==> src/rtl/mem_port_arbiter.sv <==
// Single-port RAM arbiter between instruction fetch and the data memory stage.
// Data wins contested arbitration unless fetch has already lost STARVE_LIMIT times in a row.
module mem_port_arbiter #(
    parameter int LATENCY      = 1,
    parameter int STARVE_LIMIT = 3
) (
    input  logic        clk,
    input  logic        rst,
    input  logic        if_req,
    input  logic [31:0] if_addr,
    output logic [31:0] if_rdata,
    output logic        if_ack,
    input  logic        dm_req,
    input  logic        dm_we,
    input  logic [31:0] dm_addr,
    input  logic [31:0] dm_wdata,
    output logic [31:0] dm_rdata,
    output logic        dm_ack,
    output logic [31:0] ram_address,
    output logic [31:0] ram_data_in,
    output logic        ram_write_enable,
    input  logic [31:0] ram_data_out,
    output logic        busy,
    output logic        grant_dm
);

    localparam logic [0:0] IDLE      = 1'b0;
    localparam logic [0:0] ACCESS    = 1'b1;
    localparam logic [3:0] LAT_LAST  = 4'(LATENCY);
    localparam logic [3:0] STARVE_MAX = 4'(STARVE_LIMIT);

    logic [0:0]  state;
    logic [3:0]  latCnt;
    logic [3:0]  starveCnt;
    logic [31:0] addrReg;
    logic [31:0] wdataReg;
    logic        weReg;
    logic        ownerDm;
    logic        ifEligible;
    logic        dmEligible;
    logic        pickFetch;

    // A port whose ack is high this cycle is skipped so a held request is not served twice
    always_comb begin
        ifEligible = if_req && !if_ack;
        dmEligible = dm_req && !dm_ack;
        pickFetch  = ifEligible && (!dmEligible || (starveCnt == STARVE_MAX));
    end

    assign ram_address      = addrReg;
    assign ram_data_in      = wdataReg;
    assign ram_write_enable = (state == ACCESS) && weReg && (latCnt == 4'd1);
    assign busy             = (state == ACCESS);
    assign grant_dm         = ownerDm;

    always_ff @(posedge clk) begin
        if (rst) begin
            state     <= IDLE;
            latCnt    <= 4'd0;
            starveCnt <= 4'd0;
            addrReg   <= 32'd0;
            wdataReg  <= 32'd0;
            weReg     <= 1'b0;
            ownerDm   <= 1'b0;
            if_rdata  <= 32'd0;
            dm_rdata  <= 32'd0;
            if_ack    <= 1'b0;
            dm_ack    <= 1'b0;
        end else begin
            if_ack <= 1'b0;
            dm_ack <= 1'b0;
            if (state == IDLE) begin
                if (ifEligible || dmEligible) begin
                    state  <= ACCESS;
                    latCnt <= 4'd1;
                    if (pickFetch) begin
                        addrReg   <= if_addr;
                        weReg     <= 1'b0;
                        ownerDm   <= 1'b0;
                        starveCnt <= 4'd0;
                    end else begin
                        addrReg  <= dm_addr;
                        wdataReg <= dm_wdata;
                        weReg    <= dm_we;
                        ownerDm  <= 1'b1;
                        // A contested data win implies starveCnt is below the limit, so this saturates
                        if (ifEligible) begin
                            starveCnt <= starveCnt + 4'd1;
                        end
                    end
                end
            end else begin
                if (latCnt == LAT_LAST) begin
                    state  <= IDLE;
                    latCnt <= 4'd0;
                    if (ownerDm) begin
                        dm_ack <= 1'b1;
                        if (!weReg) begin
                            dm_rdata <= ram_data_out;
                        end
                    end else begin
                        if_ack   <= 1'b1;
                        if_rdata <= ram_data_out;
                    end
                end else begin
                    latCnt <= latCnt + 4'd1;
                end
            end
        end
    end

endmodule

==> config.mk <==
export PLATFORM = ihp-sg13g2
export DESIGN_NAME = mem_port_arbiter
export DESIGN_NICKNAME = d
export VERILOG_FILES = /design/src/rtl/mem_port_arbiter.sv
export SDC_FILE = /design/constraint.sdc
export NUM_CORES = 1
export LEC_CHECK = 0
export BUFFER_PORTS_ARGS = -buffer_cell sg13g2_buf_1
export CORE_MARGIN = 20
export CORE_UTILIZATION = 25
export CTS_BUF_LIST = sg13g2_buf_2
export DETAILED_ROUTE_END_ITERATION = 10
export PLACE_DENSITY = 0.52
export SLEW_MARGIN = 15
export SYNTH_ARGS = -nofsm -noshare
export SYNTH_HDL_FRONTEND = slang
export SYNTH_SLANG_ARGS = --single-unit
==> constraint.sdc <==
create_clock -name clk -period 1.1 [get_ports clk]
set_input_delay 0.165 -clock clk [delete_from_list [all_inputs] [get_ports clk]]
set_output_delay 0.165 -clock clk [all_outputs]
set_load 0.01 [all_outputs]
Yosys cells after proc, flatten, opt, wreduce, memory -nomap -nowiden:

Cells that the tools add are included.

* register bits: 141
* bits in latches: 0
* memory bits (writable): 0
* memory bits (read-only): 0
* input port bits: 133
* word-level logic and storage cells: 51
* memories kept: 0

* add/sub/neg operators: 2
* multiply operators: 0
* div/mod/pow operators: 0
* magnitude comparators: 0
* eq/ne operators: 2
* shift operators: 0
* mux-type cells: 13
* bitwise logic cells: 5
* reduce and logical (&&, ||, !) cells: 18

Operators by type and width (count)
* two-way mux 32 bit: 1
* two-way mux 4 bit: 5
* AND reduction 3 bit: 3
* adder 4 x 1 -> 4 bit (second input constant): 2
* two-way mux 1 bit: 7
* logical AND 1 bit: 5
* NOT 1 bit: 5
* equality test 4 x 1 -> 1 bit (second input constant): 1
* equality test 4 x 2 -> 1 bit (second input constant): 1
* AND reduction 4 bit: 1
* nonzero test 2 bit: 2
* zero test 1 bit: 3
* OR reduction 3 bit: 1
* logical OR 1 bit: 2
* AND reduction 2 bit: 1

Depth between registers and ports, before layout:

Gate-level depths: netlist of run 1.

* depth in word-level cells: 7
* mapped depth: 8
* gate-level depth less buffers: 4

Worst setup path before layout of run 1:

OpenSTA, ideal clock, no wires.

* kind: reg-to-reg
* start point: register state (netlist: busy)
* end point: register dm_rdata[18]
* arrival time: 1003 ps
* required time: 972 ps
* setup slack: -31 ps
* cell stages (with the launch flop): 8
* clock period less this slack: 1131 ps
* path through: dfrbpq_1 > buf_8 > nand3b_1 > buf_4 > nor4_2 > buf_8 > nand2_2 > a21oi_2

* word-level cells in the longest chain between the ends: 1

Ends and longest elaborated chain
* from (decl): RTL line 32 `logic [0:0] state;`
* from (signal assigned): RTL line 58 `state <= IDLE;`
* from (signal assigned): RTL line 74 `state <= ACCESS;`
* from (signal assigned): RTL line 94 `state <= IDLE;`
* AND reduction 4 bit (no line)
* to (signal assigned): RTL line 99 `dm_rdata <= ram_data_out;`
* to (decl): RTL line 17 `output logic [31:0] dm_rdata,`

Every way passes these cells.
A chain may end at the register's enable or synchronous reset.

Final worst setup path of run 1:

* start point: register latCnt[2]
* end point: output ram_write_enable

* word-level cells in the longest chain between the ends: 2

Ends and longest elaborated chain
* from (decl): RTL line 33 `logic [3:0] latCnt;`
* from (signal assigned): RTL line 106 `latCnt <= latCnt + 4'd1;`
* equality test 4 x 1 -> 1 bit: RTL line 52 `assign ram_write_enable = (state == ACCESS) && weReg && (latCnt == 4'd1);`
* logical AND 1 bit: RTL line 52
* to (decl): RTL line 21 `output logic ram_write_enable,`

Every way passes these cells.

==> summary.md, run 1 <==
| Metric | Value |
|---|---|
| Critical path class | `flop to primary output` |
| Total clock sinks | `141` |
| R2R cell count | `10` |
| First DRT Iteration DRCs | `282` |
| Die width | `268.0 um` |
| Vias in the first global route | `7910` |
| FF-to-FF Start | `latCnt[0]` |
| Post-synthesis register bit count | `around 140` |
| Max_slew headroom | `88.92%` |
| Largest net degree at the start of global routing | `17` |
| Latest clock arrival within the worst-skew pair | `0.43 ns` |
| Hold Crit Class | `input port to flop` |
| GR Overflow Total | `0` |
| Max-cap viol count | `0` |
| Outcome | `finished with violations` |
| Maximum vdd drop | `8536 uV` |
| Final net count | `~1500` |
| # setup viols final | `66` |
| Area of the multi-input gates | `between 0.005 and 0.006 mm2` |
| Commonest cells after routing, fill and taps aside | `317 x buf_1, 141 x tiehi, 136 x dfrbpq_1, 100 x and2_1, 93 x dlygate4sd3_1` |
| Yosys top cell area share | `53.14%` |
| Antenna Cells | `0` |
| TAP cells | `0` |
| Layout area overhead | `56.16%` |
| Leading area contributor after synthesis | `dfrbpq_1` |
| Maximum net fanout on the critical path | `3` |
| Clock buffer count from CTS | `49` |
| Syn_area_per_cell | `between 15 and 20 um2` |
| Routed Metal3 length | `18700 um` |
| Setup WS pre-CTS | `-0.1940 ns` |
| Critical Path RT | `0.94 ns` |
| Pre-antenna DRT Iters | `4` |
| Die Ht | `~270 um` |
| Warning count from the yosys run | `1` |
| First-pass GRT wire length | `56530 um` |
| Worst-path clk slew | `0.06 ns` |
| Hold WS | `0.04281 ns` |
| Total power | `~11 mW` |
| Fillcell total | `approximately 3200` |
| Max frequency | `roughly 0.80 GHz` |
| CTS tree | `done` |
| Dpl hpwl | `29230 um` |
| DR WL/cell | `26.55 um` |
| Synth unique cells | `29` |
| Placed insts | `1244` |
| Most common cell after layout, fill and taps aside | `buf_1` |
| Fraction of layout cells with a size suffix above 1 | `about a fifth` |
| Ports | `266` |
| Sequential area share after synthesis | `53.14%` |
| Max-fanout violation count | `1` |
| Clk buf depth | `3` |
| R2r endpoint | `dm_rdata[13]` |
| Core area | `0.05074 mm2` |
| Metal2 Wirelength | `about 19000 um` |
| Antenna violations before repair | `1` |
| Area after DPL | `0.01715 mm2` |
| Gpl congestion | `0.5879` |
| ANT nets after route | `0` |
| Slew Viols, Final | `0` |
| FP Rows | `59` |
| Non-Filler Instances | `1421` |
| Remaining DRCs | `0` |
| Vias per inst | `5.102` |
| Die area | `0.07183 mm2` |
| Hold Fails Final Rpt | `0` |
| Final Skew | `0.02158 ns` |
| Setup crit end kind | `primary output` |
| Worst slew pin tran | `0.2777 ns` |
| Failing checks | `fanout limit, setup timing` |
| IO Port Bufs | `about 270` |
| Post-Synthesis Cells | `764` |
| Leak pwr | `2032 nW` |
| Clk root buf | `buf_2` |
| Synth area leaders | `dfrbpq_1 53%, and2_1 7.0%, a21oi_1 5.1%, o21ai_1 5.0%, nand2_1 4.0%` |
| Unrepaired setup endpoints after global routing | `yes` |
| GR Util All Layers | `between 6 and 7%` |
| Post-route worst setup slack | `-0.1568 ns` |
| Fin util | `40.00%` |
| Clock H-tree levels | `5` |
| Metal4 wire len | `406 um` |
| Worst EP arrival | `1.09 ns` |
| Starting Density | `25.62%` |
| PwrDens | `roughly 560 mW/mm2` |
| Startpoint type of the worst setup path | `flop` |
| Setup TNS | `-6.342 ns` |
| R2r setup slk | `-0.14 ns` |
| Final instance area | `0.02030 mm2` |
| Crit path time final | `1.257 ns` |
| Total vias in the final route | `7250` |
| CP endpoint | `ram_write_enable` |
| Routed Wire Length | `37730 um` |
| Area of the mapped netlist | `0.01300 mm2` |
| Critical Path Source | `latCnt[2]` |
| Reg area | `about 0.0069 mm2` |
| Tcrit/Tclk final | `114.3%` |
[worst min path at each step]
stage | to | start | cells past startpoint | slack [ns]
floorplan | dm_rdata[0] | ram_data_out[0] | 2 | 0.27
global placement | if_rdata[27] | if_rdata[27] | 2 | 0.29
detailed placement | ram_address[3] | ram_address[3] | 2 | 0.29
CTS | ram_address[2] | dm_addr[2] | 4 | 0.0005
global route | ram_address[12] | dm_addr[12] | 4 | 0.004
finish | ram_address[12] | dm_addr[12] | 4 | 0.04
[kinds of logic (layout without fill, tap and decap cells)]
group,after synthesis,count (layout),share of synthesized area [%]
AOI/OAI and AO/OA,207,207,17.06
other,1,141,0.05583
buffers and inverters,78,595,5.528
xor gates and xnor gates,1,1,0.1117
muxes,1,1,0.1396
DFF,141,141,53.14
and+or+nand+nor,335,335,23.97
[area by class of cell]
| cell class | instances | area share (%) |
|---|---|---|
| clock inverter | 13 | 0.3486 |
| tie | 141 | 5.042 |
| inverter | 2 | 0.06257 |
| multi-input combinational | 544 | 27.34 |
| sequential | 141 | 34.08 |
| clock buffer | 49 | 2.190 |
| timing repair buffer | 531 | 30.95 |
[critical path, stage by stage, from the launching register on]
cell and delay [ns]:
dfrbpq_2 0.20, or2_1 0.11, buf_2 0.09, nor2_2 0.06, and2_1 0.12, buf_8 0.09
[power by group]
part	total, mW	switching [mW]	internal (mW)
sequential	7.31	0.0957	7.21
clock	2.33	1.41	0.915
combinational	1.70	0.777	0.925
[layer usage]
layer   global-route usage [%]  share of wire [%]  vias up
Metal1                       -                  -     3910
Metal2                   15.19                 49     3267
Metal3                   12.31                 50       71
Metal4                 0.04769                1.1        2
Metal5                       0              0.019        -
[registers in the layout, indices dropped and copies added (netlist names), 4 cells and up]
name,count
starveCnt,4
dm_rdata,32
latCnt,4
if_rdata,32
ram_data_in,32
ram_address,32
[repair_timing]
item / 4_1_cts / 5_1_grt
setup buffers: 12 / 14
hold endpoints to repair: 116 / 9
resized for setup: 52 / 92
hold buffers: 84 / 9
cloned: 0 / 0
setup endpoints to repair: 82 / 135
pin swaps: 7 / 90
[synthesized netlist by cell type (all sizes together)]
library cell / instances
dfrbpq: 141
a21oi: 103
nand2: 101
and2: 100
buf: 76
o21ai: 71
nand2b: 36
nand3: 36
nand3b: 35
a221oi: 32
nor2: 8
nor3: 6
nor2b: 5
or2: 4
inv: 2
nor4: 2
a22oi: 1
mux2: 1
or3: 1
or4: 1
tiehi: 1
xor2: 1
No activity file was read; power rests on OpenSTA's default activity.
==> run 2: changes to the inputs <==
--- a/config.mk
+++ b/config.mk
@@ -6,11 +6,12 @@
 export NUM_CORES = 1
 export LEC_CHECK = 0
 export BUFFER_PORTS_ARGS = -buffer_cell sg13g2_buf_1
+export CAP_MARGIN = 30
 export CORE_MARGIN = 20
 export CORE_UTILIZATION = 25
 export CTS_BUF_LIST = sg13g2_buf_2
 export DETAILED_ROUTE_END_ITERATION = 10
-export PLACE_DENSITY = 0.52
+export PLACE_DENSITY = 0.5
 export SLEW_MARGIN = 15
 export SYNTH_ARGS = -nofsm -noshare
 export SYNTH_HDL_FRONTEND = slang
==> constraint.sdc (replaced) <==
create_clock -name clk -period 1.6 [get_ports clk]
set_input_delay 0.24 -clock clk [delete_from_list [all_inputs] [get_ports clk]]
set_output_delay 0.24 -clock clk [all_outputs]
set_load 0.01 [all_outputs]
==> run 2 against run 1 <==
Compared with the run above: the run ends with fanout limit unresolved; first-iteration DRC count shrank 23%; clock skew about the same; wire length down 3.0%; hold slack better by 0.038 ns; flip-flop and latch count did not move; register-to-register slack better by 0.37 ns; cell count fell by 6.0%; clock power shrank 33%; clock-buffer cell count stayed put.
==> summary.md, run 2 (synthesis results as in run 1) <==
| Metric | Value |
|---|---|
| Maximum net fanout on the critical path | `6 (was 3)` |
| First-pass GRT wire length | `54640 um (was 56530 um)` |
| R2r endpoint | `ram_address[16] (was dm_rdata[13])` |
| Setup crit end kind | `primary output (unchanged)` |
| Max_slew headroom | `81.68% (was 88.92%)` |
| Tcrit/Tclk final | `88.33%` |
| Total vias in the final route | `6828 (was 7250)` |
| Fraction of layout cells with a size suffix above 1 | `10.10% (was 19.77%)` |
| Min-delay src | `dm_addr[18] (was dm_addr[12])` |
| FF-to-FF Start | `starveCnt[3] (was latCnt[0])` |
| Commonest cells after routing, fill and taps aside | `360 x buf_1, 141 x tiehi, 140 x dfrbpq_1, 100 x and2_1, 73 x a21oi_1 (was 317 x buf_1, 141 x tiehi, 136 x dfrbpq_1, 100 x and2_1, 93 x dlygate4sd3_1)` |
| Clk root buf | `buf_2 (unchanged)` |
| Die Ht | `268.0 um (unchanged)` |
| # setup viols final | `0 (was 66)` |
| Max frequency | `between 0.7 and 0.8 GHz` |
| Outcome | `finished with violations (unchanged)` |
| GR Util All Layers | `6.643% (was 6.823%)` |
| Final Skew | `0.02122 ns (was 0.02158 ns)` |
| FP Rows | `59 (unchanged)` |
| Area after DPL | `0.01616 mm2 (was 0.01715 mm2)` |
| Top delay family on crit path | `simple AND/OR/NAND/NOR gates (unchanged)` |
| Antenna violations before repair | `1 (unchanged)` |
| Die width | `268.0 um (unchanged)` |
| Startpoint type of the worst setup path | `flop (unchanged)` |
| First DRT Iteration DRCs | `217 (was 282)` |
| DR WL/cell | `27.39 um (was 26.55 um)` |
| Worst path slowest cell | `dfrbpq_1 (was dfrbpq_2)` |
| Antenna Cells | `0 (unchanged)` |
| Layout area overhead | `36.52% (was 56.16%)` |
| ANT nets after route | `0 (unchanged)` |
| Ports | `266 (unchanged)` |
| Fin util | `34.97% (was 40.00%)` |
| WP buf/inv | `1 (was 2)` |
| Vias per inst | `5.111 (was 5.102)` |
| Die area | `0.07183 mm2 (unchanged)` |
| Setup TNS | `0 ns (was -6.342 ns)` |
| Most common cell after layout, fill and taps aside | `buf_1 (unchanged)` |
| Latest clock arrival within the worst-skew pair | `0.43 ns (about the same)` |
| Fillcell total | `3385 (was 3209)` |
| Final instance area | `0.01774 mm2 (was 0.02030 mm2)` |
| Critical-path cell list | `or2_2 > nor2_1 > and2_1 > buf_1 (was or2_1 > buf_2 > nor2_2 > and2_1 > buf_8)` |
| Hold Fails Final Rpt | `0 (unchanged)` |
| Unrepaired setup endpoints after global routing | `no (was yes)` |
| Crit path time final | `1.413 ns` |
| Hold EP | `ram_address[18] (was ram_address[12])` |
| Reg area | `0.006909 mm2 (was 0.006916 mm2)` |
| Final net count | `1458 (was 1543)` |
| Largest net degree at the start of global routing | `17 (unchanged)` |
| PwrDens | `421.5 mW/mm2 (was 558.6 mW/mm2)` |
| Clock buffer count from CTS | `49 (unchanged)` |
| Pre-antenna DRT Iters | `4 (unchanged)` |
| R2r setup slk | `0.23 ns (was -0.14 ns)` |
| Clk buf depth | `3 (unchanged)` |
| Hold Crit Class | `input port to flop (unchanged)` |
| Total clock sinks | `141 (unchanged)` |
| Maximum vdd drop | `6815 uV (was 8536 uV)` |
| Failing checks | `fanout limit (was fanout limit, setup timing)` |
| Dpl hpwl | `29320 um (was 29230 um)` |
| Critical path class | `flop to primary output (unchanged)` |
| Area of the multi-input gates | `0.005367 mm2 (was 0.005548 mm2)` |
| Worst slew pin tran | `0.4593 ns (was 0.2777 ns)` |
| Worst EP arrival | `1.17 ns (was 1.09 ns)` |
| Clock H-tree levels | `5 (unchanged)` |
| TAP cells | `0 (unchanged)` |
| Slew Viols, Final | `0 (unchanged)` |
| Max-fanout violation count | `1 (unchanged)` |
| Vias in the first global route | `7648 (was 7910)` |
| Max-cap viol count | `0 (unchanged)` |
| Leak pwr | `2120 nW (was 2032 nW)` |
| Remaining DRCs | `0 (unchanged)` |
| Total power | `7.480 mW (was 11.34 mW)` |
| Core area | `0.05074 mm2 (unchanged)` |
| GR Overflow Total | `0 (unchanged)` |
| Hold path cells | `4 (unchanged)` |
| CTS tree | `done (unchanged)` |
| Max stage delay on crit path | `0.21 ns (was 0.20 ns)` |
| IO Port Bufs | `265 (unchanged)` |
| R2R cell count | `5 (was 10)` |
| Routed Wire Length | `36600 um (was 37730 um)` |
| Critical Path RT | `1.36 ns (was 0.94 ns)` |
| Gpl congestion | `0.5904 (was 0.5879)` |
| Hold WS | `0.08070 ns (was 0.04281 ns)` |
| Starting Density | `25.62% (unchanged)` |
| Worst-path clk slew | `0.07 ns (was 0.06 ns)` |
run 2: how the worst max path moves through the flow:
stage                     startpoint               end  slack (ns)  cells past startpoint
after CTS                       busy  ram_write_enable        0.08                      4
after global placement        if_req   ram_address[13]        0.12                      9
after global routing       latCnt[2]  ram_write_enable       0.009                      4
after floorplan                 busy      dm_rdata[18]        0.47                      7
after detailed placement      if_req   ram_address[16]        0.09                      9
final                      latCnt[2]  ram_write_enable        0.19                      4
run 2: repair_timing:
action                                  4_1_cts  5_1_grt
pin swaps                                     1        0
gates resized for setup                       0        2
hold buffers                                 65        0
hold endpoints to repair                     97        0
endpoints found under the setup margin        1        1
setup buffers                                 1        0
run 2: metal layers:
| metal | track usage, % | vias to the layer above | wire length [um] |
|---|---|---|---|
| Metal1 | - | 3719 | - |
| Metal2 | 14.35 | 3051 | 17460 |
| Metal3 | 12.37 | 56 | 18890 |
| Metal4 | 0 | 2 | 238 |
| Metal5 | 0 | - | 14 |
run 2: where the power goes:
group | internal (mW) | switching (mW)
sequential | 4.96 | 0.0698
combinational | 0.403 | 0.479
clock | 0.629 | 0.938
total | 5.99 | 1.49
run 2: final cells by class:
class | count | area share (%)
timing repair buffer | 446 | 22.09
multi-input combinational | 544 | 30.25
tie | 141 | 5.767
inverter | 2 | 0.06135
clock buffer | 49 | 2.505
sequential | 141 | 38.94
clock inverter | 13 | 0.3988
run 2: per-stage QoR:
stage	worst slack (ns)	instances
global placement	0.1214	1208
floorplan	0.4687	904
CTS	0.08006	1336
finish	0.1866	1336
global route	0.009429	1336
detailed placement	0.08501	1208
run 2: worst register-to-register path: stages (launching register included):
cell	delay, ns
dfrbpq_1	0.22
or2_1	0.16
o21ai_1	0.39
buf_1	0.24
a221oi_1	0.11
o21ai_1	0.12
==> run 3: changes to the inputs <==
--- a/config.mk
+++ b/config.mk
@@ -12,6 +12,7 @@
 export CTS_BUF_LIST = sg13g2_buf_2
 export DETAILED_ROUTE_END_ITERATION = 10
 export PLACE_DENSITY = 0.5
+export RECOVER_POWER = 50
 export SLEW_MARGIN = 15
 export SYNTH_ARGS = -nofsm -noshare
 export SYNTH_HDL_FRONTEND = slang
==> run 3 against run 2 <==
Compared with the run above: clock-buffer cell count unchanged; cell count unchanged; largest cell class unchanged; the run still ends with fanout limit unresolved; critical path depth unchanged; worst setup slack better by 0.0057 ns; global-route usage unchanged.
==> summary.md, run 3 (synthesis results as in run 1) <==
| Metric | Value |
|---|---|
| Die Ht | `268.0 um (unchanged)` |
| Hold path cells | `4 (unchanged)` |
| Crit path time final | `1.408 ns (was 1.413 ns)` |
| FP Rows | `59 (unchanged)` |
| Critical-path cell list | `or2_2 > nor2_1 > and2_1 > buf_1 (unchanged)` |
| Max_slew headroom | `81.65% (was 81.68%)` |
| Failing checks | `fanout limit (unchanged)` |
| Total vias in the final route | `6823 (was 6828)` |
| R2r setup slk | `0.22 ns (was 0.23 ns)` |
| DR WL/cell | `27.40 um (was 27.39 um)` |
| Clk root buf | `buf_2 (unchanged)` |
| Core area | `0.05074 mm2 (unchanged)` |
| Pre-antenna DRT Iters | `4 (unchanged)` |
| Hold Crit Class | `input port to flop (unchanged)` |
| Clk buf depth | `3 (unchanged)` |
| Most common cell after layout, fill and taps aside | `buf_1 (unchanged)` |
| Startpoint type of the worst setup path | `flop (unchanged)` |
| PwrDens | `421.8 mW/mm2 (was 421.5 mW/mm2)` |
| Total clock sinks | `141 (unchanged)` |
| Worst-path clk slew | `0.07 ns (about the same)` |
| Max-fanout violation count | `1 (unchanged)` |
| GR Util All Layers | `6.643% (unchanged)` |
| Vias per inst | `5.107 (was 5.111)` |
| Ports | `266 (unchanged)` |
| Fraction of layout cells with a size suffix above 1 | `9.805% (was 10.10%)` |
| # setup viols final | `0 (unchanged)` |
| Min-delay src | `dm_addr[18] (unchanged)` |
| Remaining DRCs | `0 (unchanged)` |
| Routed Wire Length | `36600 um (about the same)` |
| Post-route worst setup slack | `0.1923 ns (was 0.1866 ns)` |
| Vias in the first global route | `7648 (unchanged)` |
| First-pass GRT wire length | `54640 um (unchanged)` |
| Final net count | `1458 (unchanged)` |
| FF-to-FF Start | `busy (was starveCnt[3])` |
| Hold EP | `ram_address[18] (unchanged)` |
| Fillcell total | `3389 (was 3385)` |
| Latest clock arrival within the worst-skew pair | `0.43 ns (about the same)` |
| Leak pwr | `2121 nW (was 2120 nW)` |
| Placed insts | `1208 (unchanged)` |
| Hold WS | `0.08067 ns (was 0.08070 ns)` |
| Maximum net fanout on the critical path | `6 (unchanged)` |
| Die area | `0.07183 mm2 (unchanged)` |
| Total power | `7.477 mW (was 7.480 mW)` |
| Non-Filler Instances | `1336 (unchanged)` |
| Metal4 wire len | `237 um (was 238 um)` |
| Worst EP arrival | `1.17 ns (about the same)` |
| Critical Path RT | `1.36 ns (about the same)` |
| Unrepaired setup endpoints after global routing | `no (unchanged)` |
| Hold Fails Final Rpt | `0 (unchanged)` |
| Max stage delay on crit path | `0.21 ns (about the same)` |
| ANT nets after route | `0 (unchanged)` |
| Commonest cells after routing, fill and taps aside | `363 x buf_1, 141 x tiehi, 140 x dfrbpq_1, 100 x and2_1, 73 x a21oi_1 (was 360 x buf_1, 141 x tiehi, 140 x dfrbpq_1, 100 x and2_1, 73 x a21oi_1)` |
| Area of the multi-input gates | `0.005360 mm2 (was 0.005367 mm2)` |
| Slew Viols, Final | `0 (unchanged)` |
| GR Overflow Total | `0 (unchanged)` |
| IO Port Bufs | `265 (unchanged)` |
| Max frequency | `0.7104 GHz (was 0.7075 GHz)` |
| Maximum vdd drop | `6815 uV (about the same)` |
| Antenna violations before repair | `1 (unchanged)` |
| Setup WS pre-CTS | `0.08501 ns (unchanged)` |
| Reg area | `0.006909 mm2 (unchanged)` |
| Dpl hpwl | `29320 um (unchanged)` |
| Max layer used | `Metal5 (unchanged)` |
| Layout area overhead | `36.38% (was 36.52%)` |
| Tcrit/Tclk final | `87.98% (was 88.33%)` |
| Outcome | `finished with violations (unchanged)` |
| Setup crit end kind | `primary output (unchanged)` |
| Clock H-tree levels | `5 (unchanged)` |
| Final Skew | `0.02122 ns (about the same)` |
| Gpl congestion | `0.5904 (unchanged)` |
| Worst slew pin tran | `0.4601 ns (was 0.4593 ns)` |
| Largest net degree at the start of global routing | `17 (unchanged)` |
| R2r endpoint | `if_rdata[18] (was ram_address[16])` |
| Metal2 Wirelength | `17470 um (was 17460 um)` |
| Routed Metal3 length | `18880 um (was 18890 um)` |
| Clock buffer count from CTS | `49 (unchanged)` |
| Worst path slowest cell | `dfrbpq_1 (unchanged)` |
| Setup TNS | `0 ns (unchanged)` |
| R2R cell count | `8 (was 5)` |
| Starting Density | `25.62% (unchanged)` |
| Antenna Cells | `0 (unchanged)` |
| CTS tree | `done (unchanged)` |
| Max-cap viol count | `0 (unchanged)` |
| Die width | `268.0 um (unchanged)` |
| TAP cells | `0 (unchanged)` |
| Critical path class | `flop to primary output (unchanged)` |
| First DRT Iteration DRCs | `220 (was 217)` |
-- run 3: changes by cell type in the layout (fill, tap and decap cells not counted) --
cell    change
buf_1       +3
buf_2       -2
buf_4       -1
nor3_1      +1
nor3_2      -1
-- run 3: critical path, delay by kind of cell, from the launching register on --
family | cells | cell delay, ns
AND/OR/NAND/NOR | 3 | 0.40
flip-flops | 1 | 0.21
buffers and inverters | 1 | 0.13
-- run 3: timing repair --
action,CTS,global route
hold buffers,65,0
endpoints found under the hold margin,97,0
gates resized for setup,0,2
endpoints found under the setup margin,1,1
setup buffers,1,0
pin swaps,1,0
-- run 3: worst max path at each step --
stage                            end      start  slack (ns)  cells past startpoint
floorplan               dm_rdata[18]       busy        0.47                      7
detailed placement   ram_address[16]     if_req        0.09                      9
finish              ram_write_enable  latCnt[2]        0.19                      4
CTS                 ram_write_enable       busy        0.08                      4
global route        ram_write_enable       busy        0.01                      4
global placement     ram_address[13]     if_req        0.12                      9
-- run 3: per-layer routing --
metal / global-route usage (%) / up-vias
Metal5: 0 / -
Metal1: - / 3719
Metal4: 0 / 2
Metal2: 14.35 / 3046
Metal3: 12.37 / 56
-- run 3: cell type report --
cell class	instances	area share, %
Sequential cell	141	38.98
Clock inverter	13	0.3992
Tie cell	141	5.773
Inverter	2	0.06141
Timing Repair Buffer	446	22.05
Multi-Input combinational cell	544	30.24
Clock buffer	49	2.508
-- run 3: where the power goes --
group	internal (mW)	switching, mW	total [mW]
clock	0.628	0.937	1.57
sequential	4.96	0.0696	5.03
combinational	0.401	0.478	0.880
total	5.99	1.48	7.48
-- run 3: metrics by stage --
stage,instance area [um2],util [%]
2_1_floorplan,14010,-
3_3_place_gp,16160,31.84
3_5_place_dp,16160,31.84
4_1_cts,17740,34.96
5_1_grt,17730,34.94
6_report,17730,34.94
